The PDK used here is ASAP7 with modified .lib files: the timing, capacitance and power values were changed, while the .lef, .gds and wire RC files are unchanged. All results below are for the modified .lib, and differ from what the original PDK gives.

**config.mk**
```make
export PLATFORM = asap7
export DESIGN_NAME = alu_muldiv_seq
export DESIGN_NICKNAME = d
export VERILOG_FILES = /design/src/rtl/alu_muldiv_seq_pkg.sv /design/src/rtl/alu_muldiv_seq_md_flags.sv /design/src/rtl/alu_muldiv_seq.sv
export SDC_FILE = /design/constraint.sdc
export NUM_CORES = 1
export LEC_CHECK = 0
export ABC_AREA = 1
export BUFFER_PORTS_ARGS = -buffer_cell BUFx2_ASAP7_75t_R
export CORE_ASPECT_RATIO = 1.75
export CORE_MARGIN = 1
export CORE_UTILIZATION = 60
export CORNER = TC
export CTS_BUF_LIST = BUFx4_ASAP7_75t_R
export DETAILED_ROUTE_END_ITERATION = 10
export GPL_ROUTABILITY_DRIVEN = 0
export PLACE_DENSITY = 0.81
export SETUP_SLACK_MARGIN = 2.0
export SKIP_LAST_GASP = 1
export SLEW_MARGIN = 30
export SYNTH_ARGS = -nofsm -noshare
export SYNTH_HDL_FRONTEND = slang
export SYNTH_HIERARCHICAL = 1
export SYNTH_MINIMUM_KEEP_SIZE = 0
export SYNTH_SLANG_ARGS = --single-unit
export TC_NLDM_LIB_FILES = /design/modified/asap7sc7p5t_AO_RVT_TT_nldm_211120.lib /design/modified/asap7sc7p5t_INVBUF_RVT_TT_nldm_220122.lib /design/modified/asap7sc7p5t_OA_RVT_TT_nldm_211120.lib /design/modified/asap7sc7p5t_SIMPLE_RVT_TT_nldm_211120.lib /design/modified/asap7sc7p5t_SEQ_RVT_TT_nldm_220123.lib
```
**constraint.sdc**
```tcl
# times in ps, capacitances in fF
create_clock -name CLK -period 950 [get_ports CLK]
set_clock_uncertainty 5 [all_clocks]
set_input_delay 190 -clock CLK [delete_from_list [all_inputs] [get_ports CLK]]
set_output_delay 190 -clock CLK [all_outputs]
set_load 10 [all_outputs]
```
**src/rtl/alu_muldiv_seq_pkg.sv**
```systemverilog
// rtl/alu_muldiv_seq_pkg.sv - shared constants for the iterative multiply/divide unit
// Op encodings, condition-code bit positions (ALU flag ordering) and sequencer states.
package alu_muldiv_seq_pkg;

  localparam logic [1:0] MD_MULL = 2'b00;
  localparam logic [1:0] MD_MULH = 2'b01;
  localparam logic [1:0] MD_DIVU = 2'b10;
  localparam logic [1:0] MD_MODU = 2'b11;

  localparam int CC_SIGN   = 0;
  localparam int CC_CARRY  = 1;
  localparam int CC_ZERO   = 2;
  localparam int CC_PARITY = 3;

  typedef enum logic [1:0] {
    MD_IDLE = 2'd0,
    MD_RUN  = 2'd1,
    MD_DONE = 2'd2
  } md_state_e;

endpackage

```
**src/rtl/alu_muldiv_seq_md_flags.sv**
```systemverilog
// rtl/alu_muldiv_seq_md_flags.sv - condition codes for a finished multiply/divide result
// Purely combinational; the top registers the output on the edge entering DONE.
module alu_muldiv_seq_md_flags
  import alu_muldiv_seq_pkg::*;
#(
  parameter int WIDTH = 16
) (
  input  logic [WIDTH-1:0] result,
  input  logic [1:0]       op,
  input  logic             divzero,
  input  logic             hi_nonzero,
  output logic [3:0]       cc
);

  always_comb begin
    cc            = '0;
    cc[CC_SIGN]   = result[WIDTH-1];
    cc[CC_ZERO]   = (result == '0);
    cc[CC_PARITY] = ^result;
    // CARRY flags lost product bits on MULL and a zero divisor on divides
    case (op)
      MD_MULL: cc[CC_CARRY] = hi_nonzero;
      MD_MULH: cc[CC_CARRY] = 1'b0;
      default: cc[CC_CARRY] = divzero;
    endcase
  end

endmodule

```
**src/rtl/alu_muldiv_seq.sv**
```systemverilog
// rtl/alu_muldiv_seq.sv - iterative shift-add multiply / restoring divide, one bit per clock
// Sixteen RUN steps per operation; RESULT and CC load on the edge entering DONE.
module alu_muldiv_seq
  import alu_muldiv_seq_pkg::*;
#(
  parameter int WIDTH = 16,
  parameter int CNTW  = 4
) (
  input  logic             CLK,
  input  logic             RESET,
  input  logic             START,
  input  logic [1:0]       MD_OPX,
  input  logic [WIDTH-1:0] ARGA,
  input  logic [WIDTH-1:0] ARGB,
  output logic             BUSY,
  output logic             DONE,
  output logic [WIDTH-1:0] RESULT,
  output logic [3:0]       CC
);

  md_state_e        state_q, state_d;
  logic [CNTW-1:0]  cnt_q, cnt_d;
  logic [1:0]       op_q, op_d;
  logic [WIDTH-1:0] opnd_q, opnd_d;
  logic             divz_q, divz_d;
  logic [WIDTH-1:0] hi_q, hi_d;
  logic [WIDTH-1:0] lo_q, lo_d;
  logic [WIDTH-1:0] result_q, result_d;
  logic [3:0]       cc_q, cc_d;
  logic             busy_q, busy_d;
  logic             done_q, done_d;

  logic [WIDTH:0]   mul_sum;
  logic [WIDTH-1:0] mul_hi, mul_lo;
  logic [WIDTH:0]   rem_s;
  logic [WIDTH-1:0] trial;
  logic             trial_ok;
  logic [WIDTH-1:0] div_hi, div_lo;
  logic [WIDTH-1:0] step_hi, step_lo;
  logic [WIDTH-1:0] fin_result;
  logic [3:0]       fin_cc;
  logic             accept;

  // hi/lo hold {hi,lo} for multiply and {rem,quo} for divide; opnd is A or B accordingly
  always_comb begin
    mul_sum = {1'b0, hi_q} + (lo_q[0] ? {1'b0, opnd_q} : '0);
    mul_hi  = mul_sum[WIDTH:1];
    mul_lo  = {mul_sum[0], lo_q[WIDTH-1:1]};

    rem_s    = {hi_q, lo_q[WIDTH-1]};
    trial_ok = (rem_s >= {1'b0, opnd_q});
    // when the trial succeeds the difference is below the divisor, so WIDTH bits suffice
    trial    = rem_s[WIDTH-1:0] - opnd_q;
    div_hi   = trial_ok ? trial : rem_s[WIDTH-1:0];
    div_lo   = {lo_q[WIDTH-2:0], trial_ok};

    step_hi = op_q[1] ? div_hi : mul_hi;
    step_lo = op_q[1] ? div_lo : mul_lo;

    case (op_q)
      MD_MULL: fin_result = step_lo;
      MD_MULH: fin_result = step_hi;
      MD_DIVU: fin_result = step_lo;
      default: fin_result = step_hi;
    endcase
  end

  alu_muldiv_seq_md_flags #(.WIDTH(WIDTH)) u_md_flags (
    .result     (fin_result),
    .op         (op_q),
    .divzero    (divz_q),
    .hi_nonzero (|step_hi),
    .cc         (fin_cc)
  );

  assign accept = START && (state_q == MD_IDLE || state_q == MD_DONE);

  always_comb begin
    state_d  = state_q;
    cnt_d    = cnt_q;
    op_d     = op_q;
    opnd_d   = opnd_q;
    divz_d   = divz_q;
    hi_d     = hi_q;
    lo_d     = lo_q;
    result_d = result_q;
    cc_d     = cc_q;

    case (state_q)
      MD_RUN: begin
        hi_d  = step_hi;
        lo_d  = step_lo;
        cnt_d = cnt_q + 1'b1;
        if (cnt_q == CNTW'(WIDTH - 1)) begin
          state_d  = MD_DONE;
          result_d = fin_result;
          cc_d     = fin_cc;
        end
      end
      MD_DONE: state_d = MD_IDLE;
      default: state_d = MD_IDLE;
    endcase

    // an accept in DONE overrides the return to IDLE, giving back-to-back operation
    if (accept) begin
      state_d = MD_RUN;
      cnt_d   = '0;
      op_d    = MD_OPX;
      divz_d  = (ARGB == '0);
      hi_d    = '0;
      if (MD_OPX[1]) begin
        opnd_d = ARGB;
        lo_d   = ARGA;
      end else begin
        opnd_d = ARGA;
        lo_d   = ARGB;
      end
    end

    busy_d = (state_d == MD_RUN);
    done_d = (state_d == MD_DONE);
  end

  always_ff @(posedge CLK) begin
    if (RESET) begin
      state_q  <= MD_IDLE;
      cnt_q    <= '0;
      op_q     <= MD_MULL;
      opnd_q   <= '0;
      divz_q   <= 1'b0;
      hi_q     <= '0;
      lo_q     <= '0;
      result_q <= '0;
      cc_q     <= '0;
      busy_q   <= 1'b0;
      done_q   <= 1'b0;
    end else begin
      state_q  <= state_d;
      cnt_q    <= cnt_d;
      op_q     <= op_d;
      opnd_q   <= opnd_d;
      divz_q   <= divz_d;
      hi_q     <= hi_d;
      lo_q     <= lo_d;
      result_q <= result_d;
      cc_q     <= cc_d;
      busy_q   <= busy_d;
      done_q   <= done_d;
    end
  end

  assign BUSY   = busy_q;
  assign DONE   = done_q;
  assign RESULT = result_q;
  assign CC     = cc_q;

endmodule

```
**asap7_excerpts/config.mk**
```make
# Some lines of asap7/config.mk
# The design's config.mk overrides what is set with ?=.
export DONT_USE_CELLS          = *x1p*_ASAP7* *xp*_ASAP7*
export DONT_USE_CELLS          += SDF* ICG*
export MIN_ROUTING_LAYER       ?= M2
export MIN_CLK_ROUTING_LAYER   ?= M4
export MAX_ROUTING_LAYER       ?= M7
```
**asap7_excerpts/tech.lef**
```lef
# Some lines of asap7/lef/asap7_tech_1x_201209.lef
LAYER M2
  TYPE ROUTING ;
  DIRECTION HORIZONTAL ;
  WIDTH 0.018 ;
  PITCH 0.045 0.036 ;
END M2
LAYER M3
  TYPE ROUTING ;
  DIRECTION VERTICAL ;
  PITCH 0.036 ;
  WIDTH 0.018 ;
END M3
LAYER M4
  TYPE ROUTING ;
  DIRECTION HORIZONTAL ;
  PITCH 0.048 ;
  WIDTH 0.024 ;
END M4
LAYER M5
  TYPE ROUTING ;
  DIRECTION VERTICAL ;
  PITCH 0.048 ;
  WIDTH 0.024 ;
END M5
LAYER M6
  TYPE ROUTING ;
  DIRECTION HORIZONTAL ;
  PITCH 0.064 ;
  WIDTH 0.032 ;
END M6
LAYER M7
  TYPE ROUTING ;
  DIRECTION VERTICAL ;
  PITCH 0.064 ;
  WIDTH 0.032 ;
  TYPE ROUTING ;
  DIRECTION VERTICAL ;
END M7
# Some lines of asap7/lef/asap7sc7p5t_28_R_1x_220121a.lef
SITE asap7sc7p5t
  CLASS CORE ;
  SIZE 0.054 BY 0.270 ;
END asap7sc7p5t
```
**asap7_excerpts/setRC.tcl**
```tcl
# Some lines of asap7/setRC.tcl
# Resistance in kohm and capacitance in fF, per um of wire. Final timing uses extracted values instead.
set_layer_rc -layer M2 -resistance 4.62311E-02 -capacitance 1.84542E-01
set_layer_rc -layer M3 -resistance 3.63251E-02 -capacitance 1.53955E-01
set_layer_rc -layer M4 -resistance 2.03083E-02 -capacitance 1.89434E-01
set_layer_rc -layer M5 -resistance 1.93005E-02 -capacitance 1.71593E-01
set_layer_rc -layer M6 -resistance 1.18619E-02 -capacitance 1.76146E-01
set_layer_rc -layer M7 -resistance 1.25311E-02 -capacitance 1.47030E-01
set_wire_rc -signal -resistance 3.23151E-02 -capacitance 1.73323E-01
set_wire_rc -clock -resistance 5.13971E-02 -capacitance 1.44549E-01
```
**asap7_excerpts/modified/cells.lib**
```liberty
/* modified .lib (not the original values) */
/* An excerpt, not the whole library; the values are the modified ones that the flow read. It holds,
   for a selection of cell families, the type with the most total area after synthesis of run 1. It
   also covers part of the worst setup path after synthesis of run 1. Some of that path's arcs have
   their delay table, with only the index points near the path's slews and loads. Of an arc's
   conditions, only those that set its delay on the path are kept. Further tables are examples, with
   their first few index points only. Units and nominal conditions, the same in each file, are given
   once. Other cells, attributes and tables are omitted. */
/* /design/modified/asap7sc7p5t_AO_RVT_TT_nldm_211120.lib (modified) */
library (asap7sc7p5t_AO_RVT_TT_nldm_211120) {
  delay_model : table_lookup;
  capacitive_load_unit (1,ff);
  leakage_power_unit : "1pW";
  time_unit : "1ps";
  voltage_unit : "1V";
  nom_voltage : 0.7;
  lu_table_template (delay_template_7x7_x1) {
    variable_1 : input_net_transition;
    variable_2 : total_output_net_capacitance;
  }
  power_lut_template (power_template_7x7_x1) {
    variable_1 : input_transition_time;
    variable_2 : total_output_net_capacitance;
  }
  cell (AO21x1_ASAP7_75t_R) {
    area : 0.08748;
    leakage_power () {
      value : 137.106;
    }
    pin (Y) {
      direction : output;
      function : "(A1 * A2) + (B)";
      max_capacitance : 46.08;
      internal_power () {
        related_pin : "B";
        when : "(!A1 * !A2)";
        rise_power (power_template_7x7_x1) {
          index_1 ("5, 10, 20");
          index_2 ("0.72, 1.44");
          values ( \
            "0.14049, 0.146125", \
            "0.134708, 0.140024", \
            "0.129042, 0.133523" \
          );
        }
      }
    }
    pin (A1) {
      direction : input;
      capacitance : 0.44482;
    }
    pin (A2) {
      direction : input;
      capacitance : 0.456016;
    }
    pin (B) {
      direction : input;
      capacitance : 0.45659;
    }
  }
  cell (AOI21x1_ASAP7_75t_R) {
    area : 0.11664;
    pin (Y) {
      direction : output;
      function : "(!A1 * !B) + (!A2 * !B)";
      max_capacitance : 23.04;
      timing () {
        related_pin : "A2";
        timing_sense : negative_unate;
        timing_type : combinational;
        cell_fall (delay_template_7x7_x1) {
          index_1 ("5, 10, 20");
          index_2 ("0.36, 0.72");
          values ( \
            "9.90299, 11.4822", \
            "11.6222, 13.2661", \
            "14.2346, 16.1184" \
          );
        }
      }
    }
    pin (A1) {
      direction : input;
      capacitance : 0.890016;
    }
    pin (A2) {
      direction : input;
      capacitance : 0.770631;
    }
    pin (B) {
      direction : input;
      capacitance : 0.907496;
    }
  }
}
/* /design/modified/asap7sc7p5t_INVBUF_RVT_TT_nldm_220122.lib (modified) */
library (asap7sc7p5t_INVBUF_RVT_TT_nldm_211120) {
  lu_table_template (delay_template_7x7_x1) {
    variable_1 : input_net_transition;
    variable_2 : total_output_net_capacitance;
  }
  cell (BUFx12f_ASAP7_75t_R) {
    area : 0.26244;
    pin (Y) {
      direction : output;
      function : "A";
      max_capacitance : 368.64;
      timing () {
        related_pin : "A";
        timing_sense : positive_unate;
        timing_type : combinational;
        cell_rise (delay_template_7x7_x1) {
          index_1 ("20, 40");
          index_2 ("5.76, 11.52");
          values ( \
            "29.0794, 32.7853", \
            "36.0893, 39.8915" \
          );
        }
      }
    }
    pin (A) {
      direction : input;
      capacitance : 1.59316;
    }
  }
  cell (BUFx2_ASAP7_75t_R) {
    area : 0.0729;
    leakage_power () {
      value : 171.897;
    }
    pin (Y) {
      direction : output;
      function : "A";
      max_capacitance : 92.16;
    }
    pin (A) {
      direction : input;
      capacitance : 0.36331;
    }
  }
  cell (INVx1_ASAP7_75t_R) {
    area : 0.04374;
    leakage_power () {
      value : 58.8326;
    }
    pin (Y) {
      direction : output;
      function : "!A";
      max_capacitance : 46.08;
      timing () {
        related_pin : "A";
        timing_sense : negative_unate;
        timing_type : combinational;
        cell_rise (delay_template_7x7_x1) {
          index_1 ("20, 40, 80");
          index_2 ("0.72, 1.44, 2.88");
          values ( \
            "16.8101, 22.1395, 30.6887", \
            "22.7504, 30.013, 40.9423", \
            "30.5715, 40.7788, 56.174" \
          );
        }
      }
    }
    pin (A) {
      direction : input;
      capacitance : 0.613729;
    }
  }
}
/* /design/modified/asap7sc7p5t_OA_RVT_TT_nldm_211120.lib (modified) */
library (asap7sc7p5t_OA_RVT_TT_nldm_211120) {
  lu_table_template (delay_template_7x7_x1) {
    variable_1 : input_net_transition;
    variable_2 : total_output_net_capacitance;
  }
  cell (OAI21x1_ASAP7_75t_R) {
    area : 0.11664;
    leakage_power () {
      value : 162.499;
    }
    pin (Y) {
      direction : output;
      function : "(!A1 * !A2) + (!B)";
      max_capacitance : 46.08;
      timing () {
        related_pin : "A2";
        timing_sense : negative_unate;
        timing_type : combinational;
        cell_rise (delay_template_7x7_x1) {
          index_1 ("10, 20, 40");
          index_2 ("0.72, 1.44, 2.88");
          values ( \
            "22.6803, 28.1977, 39.1554", \
            "27.4671, 33.3849, 44.3408", \
            "34.4755, 41.5391, 54.1421" \
          );
        }
      }
    }
    pin (A1) {
      direction : input;
      capacitance : 0.88992;
    }
    pin (A2) {
      direction : input;
      capacitance : 0.761998;
    }
    pin (B) {
      direction : input;
      capacitance : 1.00055;
    }
  }
}
/* /design/modified/asap7sc7p5t_SIMPLE_RVT_TT_nldm_211120.lib (modified) */
library (asap7sc7p5t_SIMPLE_RVT_TT_nldm_211120) {
  lu_table_template (delay_template_7x7_x1) {
    variable_1 : input_net_transition;
    variable_2 : total_output_net_capacitance;
  }
  power_lut_template (power_template_7x7_x1) {
    variable_1 : input_transition_time;
    variable_2 : total_output_net_capacitance;
  }
  cell (AND2x2_ASAP7_75t_R) {
    area : 0.08748;
    leakage_power () {
      value : 149.786;
    }
    pin (Y) {
      direction : output;
      function : "(A * B)";
      max_capacitance : 92.16;
      timing () {
        related_pin : "A";
        timing_sense : positive_unate;
        timing_type : combinational;
        cell_rise (delay_template_7x7_x1) {
          index_1 ("5, 10, 20");
          index_2 ("1.44, 2.88, 5.76");
          values ( \
            "32.9643, 39.0429, 49.6038", \
            "35.0191, 41.0794, 51.681", \
            "38.9353, 44.9852, 55.5598" \
          );
        }
      }
    }
    pin (A) {
      direction : input;
      capacitance : 0.362494;
    }
    pin (B) {
      direction : input;
      capacitance : 0.394741;
    }
  }
  cell (FAx1_ASAP7_75t_R) {
    area : 0.20412;
    leakage_power () {
      value : 169.751;
    }
    pin (CON) {
      direction : output;
      function : "(!A * !B) + (!A * !CI) + (!B * !CI)";
      max_capacitance : 46.08;
      timing () {
        related_pin : "B";
        timing_sense : negative_unate;
        timing_type : combinational;
        when : "(!A * CI)";
        cell_rise (delay_template_7x7_x1) {
          index_1 ("20, 40, 80");
          index_2 ("0.72, 1.44, 2.88");
          values ( \
            "37.5051, 46.2767, 63.3035", \
            "46.7814, 55.7095, 72.7387", \
            "60.8923, 72.691, 92.6327" \
          );
        }
      }
    }
    pin (SN) {
      direction : output;
      function : "(A * B * !CI) + (A * !B * CI) + (!A * B * CI) + (!A * !B * !CI)";
      max_capacitance : 46.08;
    }
    pin (A) {
      direction : input;
      capacitance : 1.40676;
    }
    pin (B) {
      direction : input;
      capacitance : 1.53747;
    }
    pin (CI) {
      direction : input;
      capacitance : 1.15073;
    }
  }
  cell (NAND2x1_ASAP7_75t_R) {
    area : 0.08748;
    leakage_power () {
      value : 95.7973;
    }
    pin (Y) {
      direction : output;
      function : "(!A) + (!B)";
      max_capacitance : 46.08;
      timing () {
        related_pin : "B";
        timing_sense : negative_unate;
        timing_type : combinational;
        cell_rise (delay_template_7x7_x1) {
          index_1 ("10, 20, 40, 80");
          index_2 ("0.72, 1.44, 2.88, 5.76");
          values ( \
            "11.2798, 14.6171, 21.137, 33.9573", \
            "14.7723, 18.6257, 25.1432, 37.9069", \
            "19.7312, 24.9887, 33.1737, 46.416", \
            "26.8095, 34.0731, 45.1615, 62.0296" \
          );
        }
      }
      internal_power () {
        related_pin : "B";
        rise_power (power_template_7x7_x1) {
          index_1 ("5, 10, 20");
          index_2 ("0.72, 1.44");
          values ( \
            "0.254002, 0.264106", \
            "0.24401, 0.251926", \
            "0.234125, 0.240148" \
          );
        }
      }
    }
    pin (A) {
      direction : input;
      capacitance : 0.722834;
    }
    pin (B) {
      direction : input;
      capacitance : 0.722942;
    }
  }
  cell (NOR2x1_ASAP7_75t_R) {
    area : 0.08748;
    leakage_power () {
      value : 47.5964;
    }
    pin (Y) {
      direction : output;
      function : "(!A * !B)";
      max_capacitance : 46.08;
    }
    pin (A) {
      direction : input;
      capacitance : 1.02139;
    }
    pin (B) {
      direction : input;
      capacitance : 1.03752;
    }
  }
  cell (NOR3x1_ASAP7_75t_R) {
    area : 0.16038;
    pin (Y) {
      direction : output;
      function : "(!A * !B * !C)";
      max_capacitance : 46.08;
      timing () {
        related_pin : "A";
        timing_sense : negative_unate;
        timing_type : combinational;
        cell_fall (delay_template_7x7_x1) {
          index_1 ("10, 20");
          index_2 ("0.72, 1.44, 2.88");
          values ( \
            "12.7028, 15.7838, 21.8889", \
            "16.2087, 19.9817, 26.1693" \
          );
        }
      }
    }
    pin (A) {
      direction : input;
      capacitance : 1.34216;
    }
    pin (B) {
      direction : input;
      capacitance : 1.30377;
    }
    pin (C) {
      direction : input;
      capacitance : 1.2599;
    }
  }
  cell (OR3x1_ASAP7_75t_R) {
    area : 0.08748;
    leakage_power () {
      value : 126.447;
    }
    pin (Y) {
      direction : output;
      function : "(A) + (B) + (C)";
      max_capacitance : 46.08;
      timing () {
        related_pin : "A";
        timing_sense : positive_unate;
        timing_type : combinational;
        cell_rise (delay_template_7x7_x1) {
          index_1 ("5, 10, 20");
          index_2 ("0.72, 1.44, 2.88");
          values ( \
            "22.4849, 27.6568, 37.4854", \
            "25.3169, 30.479, 40.3231", \
            "30.1756, 35.3502, 45.2051" \
          );
        }
      }
    }
    pin (A) {
      direction : input;
      capacitance : 0.467292;
    }
    pin (B) {
      direction : input;
      capacitance : 0.436919;
    }
    pin (C) {
      direction : input;
      capacitance : 0.437145;
    }
  }
  cell (XOR2x1_ASAP7_75t_R) {
    area : 0.17496;
    pin (Y) {
      direction : output;
      function : "(A * !B) + (!A * B)";
      max_capacitance : 46.08;
      timing () {
        related_pin : "A";
        timing_sense : positive_unate;
        timing_type : combinational;
        when : "!B";
        cell_rise (delay_template_7x7_x1) {
          index_1 ("10, 20, 40");
          index_2 ("0.72, 1.44, 2.88");
          values ( \
            "19.0884, 22.2103, 28.16", \
            "22.3352, 25.4259, 31.3553", \
            "27.0538, 30.1414, 36.0611" \
          );
        }
      }
    }
    pin (A) {
      direction : input;
      capacitance : 1.33672;
    }
    pin (B) {
      direction : input;
      capacitance : 1.33987;
    }
  }
  cell (XOR2x2_ASAP7_75t_R) {
    area : 0.16038;
    leakage_power () {
      value : 174.685;
    }
    pin (Y) {
      direction : output;
      function : "(A * !B) + (!A * B)";
      max_capacitance : 92.16;
    }
    pin (A) {
      direction : input;
      capacitance : 0.810337;
    }
    pin (B) {
      direction : input;
      capacitance : 0.855387;
    }
  }
}
/* /design/modified/asap7sc7p5t_SEQ_RVT_TT_nldm_220123.lib (modified) */
library (asap7sc7p5t_SEQ_RVT_TT_nldm_220123) {
  lu_table_template (delay_template_7x7) {
    variable_1 : input_net_transition;
    variable_2 : total_output_net_capacitance;
  }
  power_lut_template (passive_power_template_7x1) {
    variable_1 : input_transition_time;
  }
  cell (DFFHQNx1_ASAP7_75t_R) {
    area : 0.2916;
    leakage_power () {
      value : 183.79;
    }
    pin (QN) {
      direction : output;
      function : "IQN";
      max_capacitance : 46.08;
      timing () {
        related_pin : "CLK";
        timing_sense : non_unate;
        timing_type : rising_edge;
        cell_rise (delay_template_7x7) {
          index_1 ("5, 10");
          index_2 ("0.72, 1.44, 2.88");
          values ( \
            "60.4824, 66.7685, 77.0064", \
            "62.7086, 69.0017, 79.2419" \
          );
        }
      }
    }
    pin (CLK) {
      direction : input;
      capacitance : 0.403526;
      internal_power () {
        when : "(!D * !QN)";
        fall_power (passive_power_template_7x1) {
          index_1 ("5, 10, 20");
          values ( \
            "0.533668, 0.530477, 0.524991" \
          );
        }
      }
    }
    pin (D) {
      direction : input;
      capacitance : 0.474999;
    }
    ff (IQN,IQNN) {
      clocked_on : "CLK";
      next_state : "!D";
    }
  }
}
```
(results with the modified .lib)
== Yosys cells after proc, flatten, opt, wreduce, memory -nomap -nowiden ==
Cells that the tools add are included.
Operators by class
  add/sub/neg operators: 3
  order comparisons: 1
  equality and inequality tests: 7
  mux-type cells: 13
  reductions and logical operators: 12
Operator list (number)
  $mux W16: 9
  $logic_not A16 Y1: 2
  $add A16 B16 Y17: 1
  $ge A17 B16 Y1: 1
  $reduce_or A16 Y1: 1
  $reduce_xor A16 Y1: 1
  $sub A16 B16 Y16: 1
  $eq A2 B1 Y1 const B: 3
  $eq A2 B2 Y1 const B: 3
  $mux W2: 3
  $add A4 B1 Y4 const B: 1
  $eq A4 B4 Y1 const B: 1
  $logic_not A2 Y1: 2
  $reduce_or A2 Y1: 2
  $pmux W1 S2: 1
  $reduce_and A2 Y1: 1
  $reduce_bool A2 Y1: 1
  $logic_and A1 B1 Y1: 1
  $logic_or A1 B1 Y1: 1
Word-level totals
  register bits: 79
  input bits: 37
  output and inout bits: 22
  logic and storage cells: 47

== Logic depth before layout (Yosys ltp) ==
Gate-level depths: netlist of run 1.
  word-level depth: 5
  gate-level depth with buffers: 24
  depth with buffers taken out: 22

== Hierarchy ==
Netlist of run 1, hierarchy kept.
Modules (own cells, without submodules)
  alu_muldiv_seq: instances 1, cells each 1036, area each 111.391 µm², seq. area each 22.453 µm²
  alu_muldiv_seq_md_flags: instances 1, cells each 39, area each 4.214 µm², seq. area each 0.000 µm²

== Least setup slack after synthesis of run 1 ==
No wires, ideal clock.
  kind: flip-flop to flip-flop
  start point: register lo_q[0]
  end point: register cc_q[3], in the netlist CC[3]
  setup time: 27.3 ps
  arrival: 650.6 ps
  required time: 917.7 ps
  slack: 267.1 ps
  cell stages (with the launch flop): 23
  path buffers: 2
  clock period less this slack: 682.9 ps
  cells stage by stage: DFFHQNx1 BUFx6f BUFx12f NOR3x1 FAx1 INVx1 NAND2x1 AOI21x1 NAND2x1 NAND2x1 NAND2x1 NAND2x1 NAND2x1 AOI21x1 INVx1 NAND2x1 OAI21x1 INVx1 XOR2x1 XOR2x2 XOR2x1 XOR2x1 OA21x2
Between the ends
  cells in the longest elaborated chain, start to end: 5
  elaborated cells between the ends (all ways): 6
  classes of those cells: add/sub (1); mux (4); reduce/logical (1)
Ends and longest elaborated chain
  start: declaration: RTL line alu_muldiv_seq.sv:27  | logic [WIDTH-1:0] lo_q, lo_d;
  start signal: assignment: RTL line alu_muldiv_seq.sv:144  | lo_q <= lo_d;
  $mux W16: RTL line alu_muldiv_seq.sv:46  | mul_sum = {1'b0, hi_q} + (lo_q[0] ? {1'b0, opnd_q} : '0);
  $add A16 B16 Y17: RTL line alu_muldiv_seq.sv:46
  $mux W16: RTL line alu_muldiv_seq.sv:57  | step_hi = op_q[1] ? div_hi : mul_hi;
  $mux W16: RTL line alu_muldiv_seq.sv:60  | case (op_q)
  via fin_result[13]: RTL line alu_muldiv_seq.sv:40  | logic [WIDTH-1:0] fin_result;
  $reduce_xor A16 Y1: RTL line alu_muldiv_seq_md_flags.sv:19  | cc[CC_PARITY] = ^result;
  via fin_cc[3]: RTL line alu_muldiv_seq.sv:41  | logic [3:0] fin_cc;
  end signal: assignment: RTL line alu_muldiv_seq.sv:134  | cc_q <= '0;
  end signal: assignment: RTL line alu_muldiv_seq.sv:146  | cc_q <= cc_d;
  end: declaration: RTL line alu_muldiv_seq.sv:29  | logic [3:0] cc_q, cc_d;
The timed path passes the listed nets, and every way through them passes these cells.
A chain may end at the register's enable or synchronous reset.

== Final worst setup path of run 1 ==
  start point: register hi_q[0]
  end point: register cc_q[3], in the netlist CC[3]
Between the ends
  cells in the longest elaborated chain, start to end: 5
  elaborated cells between the ends (all ways): 8
  classes of those cells: add/sub (2); order compare (1); mux (4); reduce/logical (1)
Ends and longest elaborated chain
  start: declaration: RTL line alu_muldiv_seq.sv:26  | logic [WIDTH-1:0] hi_q, hi_d;
  start signal: assignment: RTL line alu_muldiv_seq.sv:143  | hi_q <= hi_d;
  $sub A16 B16 Y16 / $ge A17 B16 Y1 (equally long branches): RTL line alu_muldiv_seq.sv:53, alu_muldiv_seq.sv:51
  $mux W16: RTL line alu_muldiv_seq.sv:54  | div_hi = trial_ok ? trial : rem_s[WIDTH-1:0];
  $mux W16 *: RTL line alu_muldiv_seq.sv:57
  $mux W16 *: RTL line alu_muldiv_seq.sv:60
  via fin_result[13]: RTL line alu_muldiv_seq.sv:40
  $reduce_xor A16 Y1 *: RTL line alu_muldiv_seq_md_flags.sv:19
  via fin_cc[3]: RTL line alu_muldiv_seq.sv:41
Mark *: on every way through the listed nets, which the timed path passes. The rest lies on a longest branch.

== Use of the excerpt's cells after synthesis of run 1 ==
Instances and area
  DFFHQNx1: number 77, total area 22.453 µm²
  NAND2x1: number 193, total area 16.884 µm²
  AO21x1: number 117, total area 10.235 µm²
  INVx1: number 184, total area 8.048 µm²
  NOR2x1: number 87, total area 7.611 µm²
  AOI21x1: number 61, total area 7.115 µm²
  XOR2x2: number 44, total area 7.057 µm²
  OAI21x1: number 34, total area 3.966 µm²
  AND2x2: number 36, total area 3.149 µm²
  BUFx2: number 42, total area 3.062 µm²
  XOR2x1: number 11, total area 1.925 µm²
  BUFx12f: number 2, total area 0.525 µm²
  FAx1: number 2, total area 0.408 µm²
  NOR3x1: number 2, total area 0.321 µm²
  OR3x1: number 2, total area 0.175 µm²
  other types (24): number 181, total area 22.672 µm²
  all cells: number 1075, total area 115.605 µm²

== Cell delays on the worst setup path before layout of run 1 ==
No wires, ideal clock.
Start of the path
  kind: flip-flop to flip-flop
  launch clock arrival: 0.0 ps
Arc by arc
  DFFHQNx1: arc CLK to QN, edge in and out rise to rise, slew at the input 0.0 ps, load capacitance 0.82 fF, cell delay 59.1 ps
  BUFx6f: arc A to Y, edge in and out rise to rise, slew at the input 24.3 ps, load capacitance 10.49 fF, cell delay 38.5 ps
  BUFx12f: arc A to Y, edge in and out rise to rise, slew at the input 28.6 ps, load capacitance 9.16 fF, cell delay 34.3 ps
  NOR3x1: arc A to Y, edge in and out rise to fall, slew at the input 18.2 ps, load capacitance 2.70 fF, cell delay 24.6 ps
  FAx1: arc B to CON, edge in and out fall to rise, slew at the input 44.8 ps, load capacitance 0.61 fF, cell delay 47.1 ps
  INVx1: arc A to Y, edge in and out rise to fall, slew at the input 57.8 ps, load capacitance 1.57 fF, cell delay 30.7 ps
  NAND2x1: arc A to Y, edge in and out fall to rise, slew at the input 34.3 ps, load capacitance 1.27 fF, cell delay 25.1 ps
  AOI21x1: arc A1 to Y, edge in and out rise to fall, slew at the input 26.3 ps, load capacitance 3.14 fF, cell delay 32.1 ps
  NAND2x1: arc B to Y, edge in and out fall to rise, slew at the input 40.7 ps, load capacitance 0.72 fF, cell delay 19.9 ps
  NAND2x1: arc B to Y, edge in and out rise to fall, slew at the input 21.2 ps, load capacitance 3.20 fF, cell delay 21.1 ps
  NAND2x1: arc B to Y, edge in and out fall to rise, slew at the input 27.7 ps, load capacitance 1.67 fF, cell delay 22.2 ps
  NAND2x1: arc B to Y, edge in and out rise to fall, slew at the input 27.9 ps, load capacitance 1.45 fF, cell delay 16.2 ps
  NAND2x1: arc B to Y, edge in and out fall to rise, slew at the input 18.9 ps, load capacitance 0.77 fF, cell delay 14.7 ps
  AOI21x1: arc A2 to Y, edge in and out rise to fall, slew at the input 16.7 ps, load capacitance 0.61 fF, cell delay 14.7 ps
  INVx1: arc A to Y, edge in and out fall to rise, slew at the input 23.2 ps, load capacitance 0.72 fF, cell delay 17.8 ps
  NAND2x1: arc B to Y, edge in and out rise to fall, slew at the input 19.4 ps, load capacitance 1.38 fF, cell delay 14.1 ps
  OAI21x1: arc A2 to Y, edge in and out fall to rise, slew at the input 16.3 ps, load capacitance 1.38 fF, cell delay 31.0 ps
  INVx1: arc A to Y, edge in and out rise to fall, slew at the input 43.1 ps, load capacitance 2.34 fF, cell delay 32.8 ps
  XOR2x1: arc B to Y, edge in and out fall to fall, slew at the input 36.8 ps, load capacitance 0.85 fF, cell delay 32.3 ps
  XOR2x2: arc B to Y, edge in and out fall to rise, slew at the input 18.7 ps, load capacitance 1.34 fF, cell delay 37.4 ps
  XOR2x1: arc A to Y, edge in and out rise to rise, slew at the input 12.4 ps, load capacitance 1.34 fF, cell delay 22.5 ps
  XOR2x1: arc A to Y, edge in and out rise to rise, slew at the input 20.4 ps, load capacitance 0.44 fF, cell delay 21.2 ps
  OA21x2: arc A1 to Y, edge in and out rise to rise, slew at the input 13.5 ps, load capacitance 0.48 fF, cell delay 41.3 ps
At the end point
  arrival: 650.6 ps
  required time: 917.7 ps
  slack: 267.1 ps

(results with the modified .lib)
==> metrics.yaml, run 1 <==
finish:
  syn2layout_area_growth_pct: 4.817
  drive_above_1_share: 0.2318
  finalNonFillerCells: 1230
  mostFrequentLayoutCell: "NAND2x1"
  fin_util: 0.6427
  n_antenna_cell: 0
  mostFrequentLayoutCells: "NAND2x1, INVx1, AO21x1"
  nets: 1130
die:
  die_h_um: 20.36
  core.rowCount: 67
  dieArea_um2: 254.4
  core_area_um2: 188.5
  ioPinCount: 59
  start_util: 0.6132
  die_w_um: 12.49
timing:
  whs_ps: 82.35
  setup_tns_ps: 0
  tightest_slew_ps: 204.0
  hold_viol: 0
  period_needed_ps: 755.3
  fin_crit_sh: 0.7951
  max_clock_freq_mhz: 1324
  rsz0062_at_grt: "false"
  finalSetupViolations: 0
  maxSlewHeadroom: 0.3624
  slew_viol_final: 0
power:
  ir_drop_mv: 0.9050
  power_mw: 0.3515
  power.leakage_nw: 101.9
  powerDensity_nw_per_um2: 2900
placed_design:
  dp_hpwl_mm: 2.113
  dp.cells: 1214
  port_buffers: 58
logic_synthesis:
  ys.flop_type: "DFFHQNx1"
  synth-async-reset-ratio: 0
  yosysSeqAreaShare: 0.1942
  yosys-top-cells-area: "DFFHQNx1, NAND2x1, AO21x1"
  yosysTopAreaCell: "DFFHQNx1"
  synth_cells: 1075
  ys_warn_count: 33
  avgSynthCellArea_um2: 0.1075
  synth_fp_nets: 1114
  synth_seq_cells: 77
  synth.distinct_cells: 39
  synth_top_area_share: 0.1942
  mappedNetlistArea_um2: 115.6
detailed_routing:
  wire_per_inst_um: 2.067
  ant_nets: 0
  routed_wl_mm: 2.542
  via_count: 8377
  drtIter0Drc: 101
  drc: 0
  viasPerCell: 6.811
  first_pass_iters: 4
clocking:
  cts.sinks: 77
  hold_buffers: 0
  clk_latency_ps: 92
  cts_buffers: 9
  cts_tree: "built"
  clk_pin_slew_worst_paths_ps: 33
  h-tree-depth: 3
  clock-root-buffer: "BUFx4"
  cts_setup_buffers: 0
  cts.path.max_buffers: 2
  ctsResizeCount: 0
critical_path:
  worst-endpoint-arrival_ps: 824
  worst_setup_path_end_kind: "register"
  critPathKind: "reg2reg"
  rr_worst_depth: 20
  cp-start-kind: "register"
  cp.required_ps: 1019
  critical_path.max_fanout: 6
status:
  outcome: "complete, no violations"
grt:
  track_usage: 0.1254
  overflow: 0
  grt_pass1_vias: 7895
  grt_first_pass_wirelength_mm: 3.956
  grt_max_degree: 37
worst_hold_path:
  min_path_cells: 2
  hp-class: "reg2reg"
run:
  maxCapViolations: 0
per-layer routing:
layer,routed length (µm),GRT usage,share of wire
M2,739,0.2264,0.29
M3,1509,0.3079,0.59
M4,179,0.01812,0.070
M5,114,0.04258,0.045
M6,0,0,0
M7,0,0,0
cell type report:
class                           instances  area (µm²)
Multi-Input combinational cell        736       78.31
Fill cell                            1077       67.36
Sequential cell                        77       22.45
Inverter                              198       8.996
Timing Repair Buffer                   69       6.065
Tap cell                              134       3.907
Clock buffer                           10       1.021
Clock inverter                          6      0.4228
synth_stat cells, types with 34 or more instances:
cell	instances
DFFHQNx1	77
NAND2x1	193
NAND3x1	38
AO21x1	117
XOR2x2	44
AND2x2	36
AOI21x1	61
BUFx2	42
NOR2x1	87
INVx1	184
OAI21x1	34
OA21x2	38
metrics by stage:
stage | cell area, µm² | setup WS (ps)
after floorplan | 115.6 | 267.1
after global placement | 119.2 | 208.1
after detailed placement | 119.7 | 203.2
after CTS | 121.2 | 199.2
after global routing | 121.2 | 166.4
final | 121.2 | 194.7
final timing paths:
kind                                             from                    end  slack, ps
worst max-delay path             hi_q[0]$_SDFFE_PP0P_     CC[3]$_SDFFE_PP0P_        195
worst max register to register   hi_q[0]$_SDFFE_PP0P_     CC[3]$_SDFFE_PP0P_        195
worst min-delay path            cnt_q[3]$_SDFFE_PP0P_  cnt_q[3]$_SDFFE_PP0P_         82
worst min register to register  cnt_q[3]$_SDFFE_PP0P_  cnt_q[3]$_SDFFE_PP0P_         82
power breakdown:
group / total, mW / internal, mW / switching (mW)
sequential: 0.102 / 0.0955 / 0.00700
clock: 0.0569 / 0.0251 / 0.0318
combinational: 0.192 / 0.0987 / 0.0933
worst max-delay path: stages (launching register included):
cell,delay (ps)
DFFHQNx1,112
NOR3x1,55
FAx1,53
INVx1,33
NAND2x1,28
AOI21x1,39
NAND2x1,22
NAND2x1,28
NAND2x1,30
NAND2x1,18
NAND2x1,16
AOI21x1,16
INVx1,21
NAND2x1,18
OAI21x1,36
INVx1,45
XOR2x1,36
XOR2x2,38
XOR2x1,23
XOR2x1,21
OA21x2,42
registers in the layout, summed over array words and instances (netlist names):
signal and flops:
hi_q 16, lo_q 16, divz_q 1, state_q 1
opnd_q 16, CC 4, cnt_q 4, BUSY 1
op_q 2, RESULT 16
cells by family (layout without fill, tap and decap cells):
kind of cell | after synthesis | count (layout) | share of synthesized area
simple gates | 396 | 396 | 0.3381
flops | 77 | 77 | 0.1942
fa+ha+maj | 4 | 4 | 0.005801
xor+xnor | 65 | 65 | 0.09181
buf+inv | 262 | 283 | 0.1284
compound gates | 271 | 271 | 0.2416
No activity file was read; power rests on OpenSTA's default activity.
==> run 2: changes to the inputs <==
--- a/config.mk
+++ b/config.mk
@@ -5,7 +5,7 @@
 export SDC_FILE = /design/constraint.sdc
 export NUM_CORES = 1
 export LEC_CHECK = 0
-export ABC_AREA = 1
+export ABC_AREA = 0
 export BUFFER_PORTS_ARGS = -buffer_cell BUFx2_ASAP7_75t_R
 export CORE_ASPECT_RATIO = 1.75
 export CORE_MARGIN = 1
==> constraint.sdc (replaced) <==
# times in ps, capacitances in fF
create_clock -name CLK -period 750 [get_ports CLK]
set_clock_uncertainty 5 [all_clocks]
set_input_delay 150 -clock CLK [delete_from_list [all_inputs] [get_ports CLK]]
set_output_delay 150 -clock CLK [all_outputs]
set_load 10 [all_outputs]
(results with the modified .lib)
==> metrics.yaml, run 2 <==
logic_synthesis:
  yosys-top-cells-area: "DFFHQNx1, OA211x2, XNOR2x2"
  synth.distinct_cells: 45
  yosysTopAreaCell: "DFFHQNx1"
  synth_seq_cells: 77
  synth_top_area_share: 0.2056
  ys_warn_count: 33
  synth_cells: 968
  avgSynthCellArea_um2: 0.1128
  yosysSeqAreaShare: 0.2056
  synth_fp_nets: 1007
  synth-async-reset-ratio: 0
  yosysMostFrequentCell: "BUFx2"
  synth_common_cells: "BUFx2, INVx1, OA211x2"
  mappedNetlistArea_um2: 109.2
  ys.flop_type: "DFFHQNx1"
finish:
  syn2layout_area_growth_pct: 15.54
  drive_above_1_share: 0.4916
  nets: 1051
  mostFrequentLayoutCells: "BUFx6f, INVx1, OA211x2"
  n_antenna_cell: 0
  mostFrequentLayoutCell: "BUFx6f"
  fin_util: 0.7083
clocking:
  clk_pin_slew_worst_paths_ps: 41
  h-tree-depth: 3
  hold_buffers: 0
  cts_tree: "built"
  cts.path.max_buffers: 2
  cts_buffers: 9
  clock-root-buffer: "BUFx4"
  clk_latency_ps: 97
  cts.sinks: 77
grt:
  overflow: 0
  grt_max_degree: 42
  grt_first_pass_wirelength_mm: 3.992
  track_usage: 0.1318
  grt_pass1_vias: 8007
timing:
  setup_tns_ps: -572.7
  finalWorstSetupSlack_ps: -151.8
  hold_viol: 0
  finalSetupViolations: 6
  period_needed_ps: 901.8
  maxSlewHeadroom: 0.4806
  fin_crit_sh: 1.202
  tightest_slew_ps: 166.2
  max_clock_freq_mhz: 1109
  slew_viol_final: 0
  whs_ps: 88.36
  rsz0062_at_grt: "true"
detailed_routing:
  drtIter0Drc: 222
  via_count: 8640
  viasPerCell: 7.533
  ant_nets: 0
  first_pass_iters: 4
  wire_per_inst_um: 2.275
  drc: 0
  routed_wl_mm: 2.609
die:
  start_util: 0.6130
  core.rowCount: 65
  ioPinCount: 59
  core_area_um2: 178.2
  die_h_um: 19.85
  dieArea_um2: 242.1
  die_w_um: 12.20
critical_path:
  max_stage_delay_ps: 97
  worst_setup_path_end_kind: "register"
  worst-endpoint-arrival_ps: 976
  cp.required_ps: 824
  crit_path_top_delay_cell: "DFFHQNx2"
  critical_path.max_fanout: 3
  crit_top_cell: "XNOR2x2"
  path_cells: "BUFx6f > NOR2x2 > FAx1 > BUFx6f > NOR2x1 > MAJx2 > AOI21x1 > OA211x2 > OA21x2 > BUFx6f > OR3x1 > AO21x1 > OA211x2 > AOI211x1 > AO21x1 > XNOR2x2 > XNOR2x2 > XNOR2x2 > XNOR2x2 > OA211x2"
  cp-start-kind: "register"
  critPathKind: "reg2reg"
placed_design:
  place_ws_ps: -161.0
  dp_hpwl_mm: 2.054
  port_buffers: 58
power:
  intPower_mw: 0.3348
  powerDensity_nw_per_um2: 3846
  p_sw_mw: 0.1504
  switching_share: 0.3098
  p_comb_frac: 0.568
  pwr-share-seq: 0.261
  power.leakage_nw: 139.5
  p_clk_frac: 0.171
  ir_drop_mv: 1.881
status:
  outcome: "finished with violations"
  failed_checks: "negative setup slack"
run:
  maxCapViolations: 0
worst_hold_path:
  hp-class: "reg2reg"
==> run 2: changes by cell type after synthesis, sizes merged, moves of 21 or more <==
cell / delta
INV: -97
OAI21: -21
XOR2: -42
NAND2: -116
XNOR2: +46
NOR2: -67
OA211: +96
BUF: +76
AOI21: -50
AO21: -40
OR3: +38
NAND3: -37
==> run 2: cells by family (layout without fill, tap and decap cells) <==
| logic type | Yosys count | count (layout) | share of synthesized area |
|---|---|---|---|
| AOI/OAI and AO/OA | 285 | 285 | 0.2981 |
| and+or+nand+nor | 283 | 283 | 0.2370 |
| buffers and inverters | 241 | 290 | 0.1411 |
| DFF | 77 | 77 | 0.2056 |
| xor gates and xnor gates | 69 | 69 | 0.1013 |
| adders and majority gates | 13 | 13 | 0.01695 |
==> run 2: critical path, delay by kind of cell, from the launching register on <==
family	cells	cell delay, ps
AO/OA/AOI/OAI	8	383
XOR/XNOR	4	131
adder cells (fa/ha/maj)	2	80
buffers and inverters	3	119
flip-flops	1	97
AND/OR/NAND/NOR	3	69
==> run 2: final cells by class <==
| class | count | area, µm² |
|---|---|---|
| multi-input cells | 650 | 71.81 |
| repair buffers | 173 | 21.05 |
| fillers | 902 | 51.98 |
| inverters | 101 | 4.549 |
| clock buffers | 9 | 0.9185 |
| well taps | 130 | 3.791 |
| flip-flops and latches | 77 | 22.47 |
| clock inverters | 7 | 1.604 |
==> run 2: per-stage QoR <==
stage | instance area (µm²) | std cells | total power [mW]
3_3_place_gp | 122.4 | 1125 | 0.3963
5_1_grt | 126.2 | 1147 | 0.4967
2_1_floorplan | 110.2 | 968 | 0.3412
4_1_cts | 125.5 | 1144 | 0.4785
6_report | 126.2 | 1147 | 0.4853
3_5_place_dp | 122.4 | 1125 | 0.3983
==> run 2: routing by layer <==
metal  global-route usage  up-vias  routed length [µm]
M1                      -     3335                   -
M2                 0.2341     4656                 744
M3                 0.3141      540                1481
M4                0.01865      109                 211
M5                0.06466        0                 172
M6                      0        0                   0
M7                      0        -                   0
==> run 2: final timing paths <==
| kind | start | end | slack (ps) | depth (start not counted) |
|---|---|---|---|---|
| setup / recovery | lo_q[0]$_SDFFE_PP0P_ | CC[3]$_SDFFE_PP0P_ | -152 | 20 |
| hold reg to reg | cnt_q[3]$_SDFFE_PP0P_ | cnt_q[3]$_SDFFE_PP0P_ | 88 | 2 |
| hold / removal | cnt_q[3]$_SDFFE_PP0P_ | cnt_q[3]$_SDFFE_PP0P_ | 88 | 2 |
| setup reg to reg | lo_q[0]$_SDFFE_PP0P_ | CC[3]$_SDFFE_PP0P_ | -152 | 20 |
==> run 2: what timing repair did <==
item	4_1_cts	5_1_grt
setup endpoints to repair	10	12
setup buffers	3	3
resized for setup	4	3
endpoints found under the hold margin	0	0
pin swaps	34	9
==> run 2: power groups by stage <==
stage          clock (mW)  combinational (mW)  sequential (mW)
2_1_floorplan           0               0.213            0.129
3_3_place_gp            0               0.265            0.132
3_5_place_dp            0               0.266            0.132
4_1_cts            0.0824               0.269            0.127
5_1_grt            0.0867               0.283            0.127
6_report           0.0829               0.276            0.127
==> run 3: changes to the inputs <==
--- a/config.mk
+++ b/config.mk
@@ -15,6 +15,7 @@
 export DETAILED_ROUTE_END_ITERATION = 10
 export GPL_ROUTABILITY_DRIVEN = 0
 export PLACE_DENSITY = 0.81
+export REMOVE_ABC_BUFFERS = 1
 export SETUP_SLACK_MARGIN = 2.0
 export SKIP_LAST_GASP = 1
 export SLEW_MARGIN = 30
(results with the modified .lib)
==> metrics.yaml, run 3 (same netlist as run 2, synthesis figures left out) <==
power:
  intPower_mw: 0.3346
  ir_drop_mv: 2.333
  p_sw_mw: 0.1494
  p_comb_frac: 0.569
  p_clk_frac: 0.169
  switching_share: 0.3086
  power_mw: 0.4841
  pwr-share-seq: 0.262
  powerDensity_nw_per_um2: 3827
  power.leakage_nw: 140.1
critical_path:
  max_stage_delay_ps: 96
  crit_top_cell: "OA21x2"
  worst_setup_path_end_kind: "register"
  cp-start-kind: "register"
  cp-startpoint: "lo_q[0]$_SDFFE_PP0P_"
  cp_top_family: "compound AO/OA/AOI/OAI gates"
  path_cells: "NOR3x1 > FAx1 > AOI21x1 > OA211x2 > AOI21x1 > OA211x2 > OA21x2 > OA21x2 > XOR2x2 > OA21x2 > OA21x2 > OR4x1 > OR5x1 > NOR2x1 > OA211x2"
  worst-endpoint-arrival_ps: 994
  crit_path_top_delay_cell: "DFFHQNx2"
  cp.required_ps: 822
  critical_path.max_fanout: 5
  cp_num_buf_inv: 0
  critPathKind: "reg2reg"
  r2r-start: "lo_q[0]$_SDFFE_PP0P_"
finish:
  mostFrequentLayoutCells: "BUFx6f, INVx1, OA211x2"
  syn2layout_area_growth_pct: 15.82
  mostFrequentLayoutCell: "BUFx6f"
  n_antenna_cell: 0
  fin_util: 0.7100
  drive_above_1_share: 0.4926
  nets: 1053
placed_design:
  port_buffers: 58
  dp_hpwl_mm: 2.077
die:
  core.rowCount: 65
  dieArea_um2: 242.1
  ioPinCount: 59
  core_area_um2: 178.2
  die_w_um: 12.20
  die_h_um: 19.85
  start_util: 0.6130
timing:
  fin_crit_sh: 1.229
  slew_viol_final: 0
  whs_ps: 86.74
  rsz0062_at_grt: "true"
  period_needed_ps: 921.9
  maxSlewHeadroom: 0.3366
  max_clock_freq_mhz: 1085
  finalSetupViolations: 6
  hold_viol: 0
  tightest_slew_ps: 212.3
  finalWorstSetupSlack_ps: -171.9
clocking:
  cts.sinks: 77
  clk_pin_slew_worst_paths_ps: 41
  cts.path.max_buffers: 2
  clock-root-buffer: "BUFx4"
  cts_buffers: 9
  hold_buffers: 0
  cts_tree: "built"
  clk_latency_ps: 96
  h-tree-depth: 3
detailed_routing:
  first_pass_iters: 6
  via_count: 8672
  routed_wl_mm: 2.643
  ant_nets: 0
  wire_per_inst_um: 2.300
  viasPerCell: 7.547
  drc: 0
  drtIter0Drc: 215
grt:
  track_usage: 0.1332
  grt_max_degree: 42
  grt_first_pass_wirelength_mm: 4.058
  grt_pass1_vias: 8038
  overflow: 0
worst_hold_path:
  hp-class: "reg2reg"
  min_from: "cnt_q[3]$_SDFFE_PP0P_"
status:
  outcome: "finished with violations"
  failed_checks: "negative setup slack"
run:
  maxCapViolations: 0
run 3: final cells by class:
| cell class | count | area [µm²] |
|---|---|---|
| multi-input combinational | 650 | 71.65 |
| clock inverter | 7 | 1.779 |
| tap | 130 | 3.791 |
| timing repair buffer | 175 | 21.35 |
| sequential | 77 | 22.47 |
| clock buffer | 9 | 0.9185 |
| fill | 918 | 51.67 |
| inverter | 101 | 4.549 |
run 3: repair_timing:
action                     4_1_cts  5_1_grt
setup endpoints to repair       10       12
pin swaps                       17       10
gates resized for setup          4        3
setup buffers                    4        4
run 3: final timing paths:
| path | endpoint | slack [ps] | cells past startpoint |
|---|---|---|---|
| worst max register to register | CC[2]$_SDFFE_PP0P_ | -172 | 15 |
| worst min register to register | cnt_q[3]$_SDFFE_PP0P_ | 87 | 2 |
| worst min-delay path | cnt_q[3]$_SDFFE_PP0P_ | 87 | 2 |
| worst max-delay path | CC[2]$_SDFFE_PP0P_ | -172 | 15 |
run 3: worst register-to-register path, stage delays in order, from the launching register on:
cell	delay (ps)
DFFHQNx2	96
NOR3x1	32
FAx1	75
AOI21x1	28
OA211x2	87
AOI21x1	32
OA211x2	68
OA21x2	54
OA21x2	57
XOR2x2	31
OA21x2	49
OA21x2	59
OR4x1	69
OR5x1	88
NOR2x1	19
OA211x2	56
run 3: stage by stage:
| step | area, µm² | std cells | TNS [ps] | setup slack [ps] |
|---|---|---|---|---|
| 6_report | 126.5 | 1149 | -662.9 | -171.9 |
| 5_1_grt | 126.5 | 1149 | -835.6 | -193.5 |
| 4_1_cts | 125.8 | 1145 | -627.9 | -164.2 |
| 3_5_place_dp | 122.3 | 1125 | -603.4 | -166.8 |
| 3_3_place_gp | 122.3 | 1125 | -555.8 | -159.6 |
| 2_1_floorplan | 98.36 | 828 | -2803 | -355.7 |
run 3: power by group through the flow:
stage,registers (mW),logic (mW),clock network [mW]
3_3_place_gp,0.132,0.265,0
5_1_grt,0.127,0.283,0.0850
2_1_floorplan,0.139,0.179,0
4_1_cts,0.127,0.270,0.0812
6_report,0.127,0.275,0.0820
3_5_place_dp,0.132,0.267,0
run 3: routing by layer:
metal | routed length [µm] | up-vias | part of all wire | track usage
M1 | - | 3339 | - | -
M2 | 727 | 4659 | 0.28 | 0.2287
M3 | 1564 | 558 | 0.59 | 0.3320
M4 | 206 | 114 | 0.078 | 0.02146
M5 | 145 | 2 | 0.055 | 0.05173
M6 | 0 | 0 | 0 | 0
M7 | 0 | - | 0 | 0
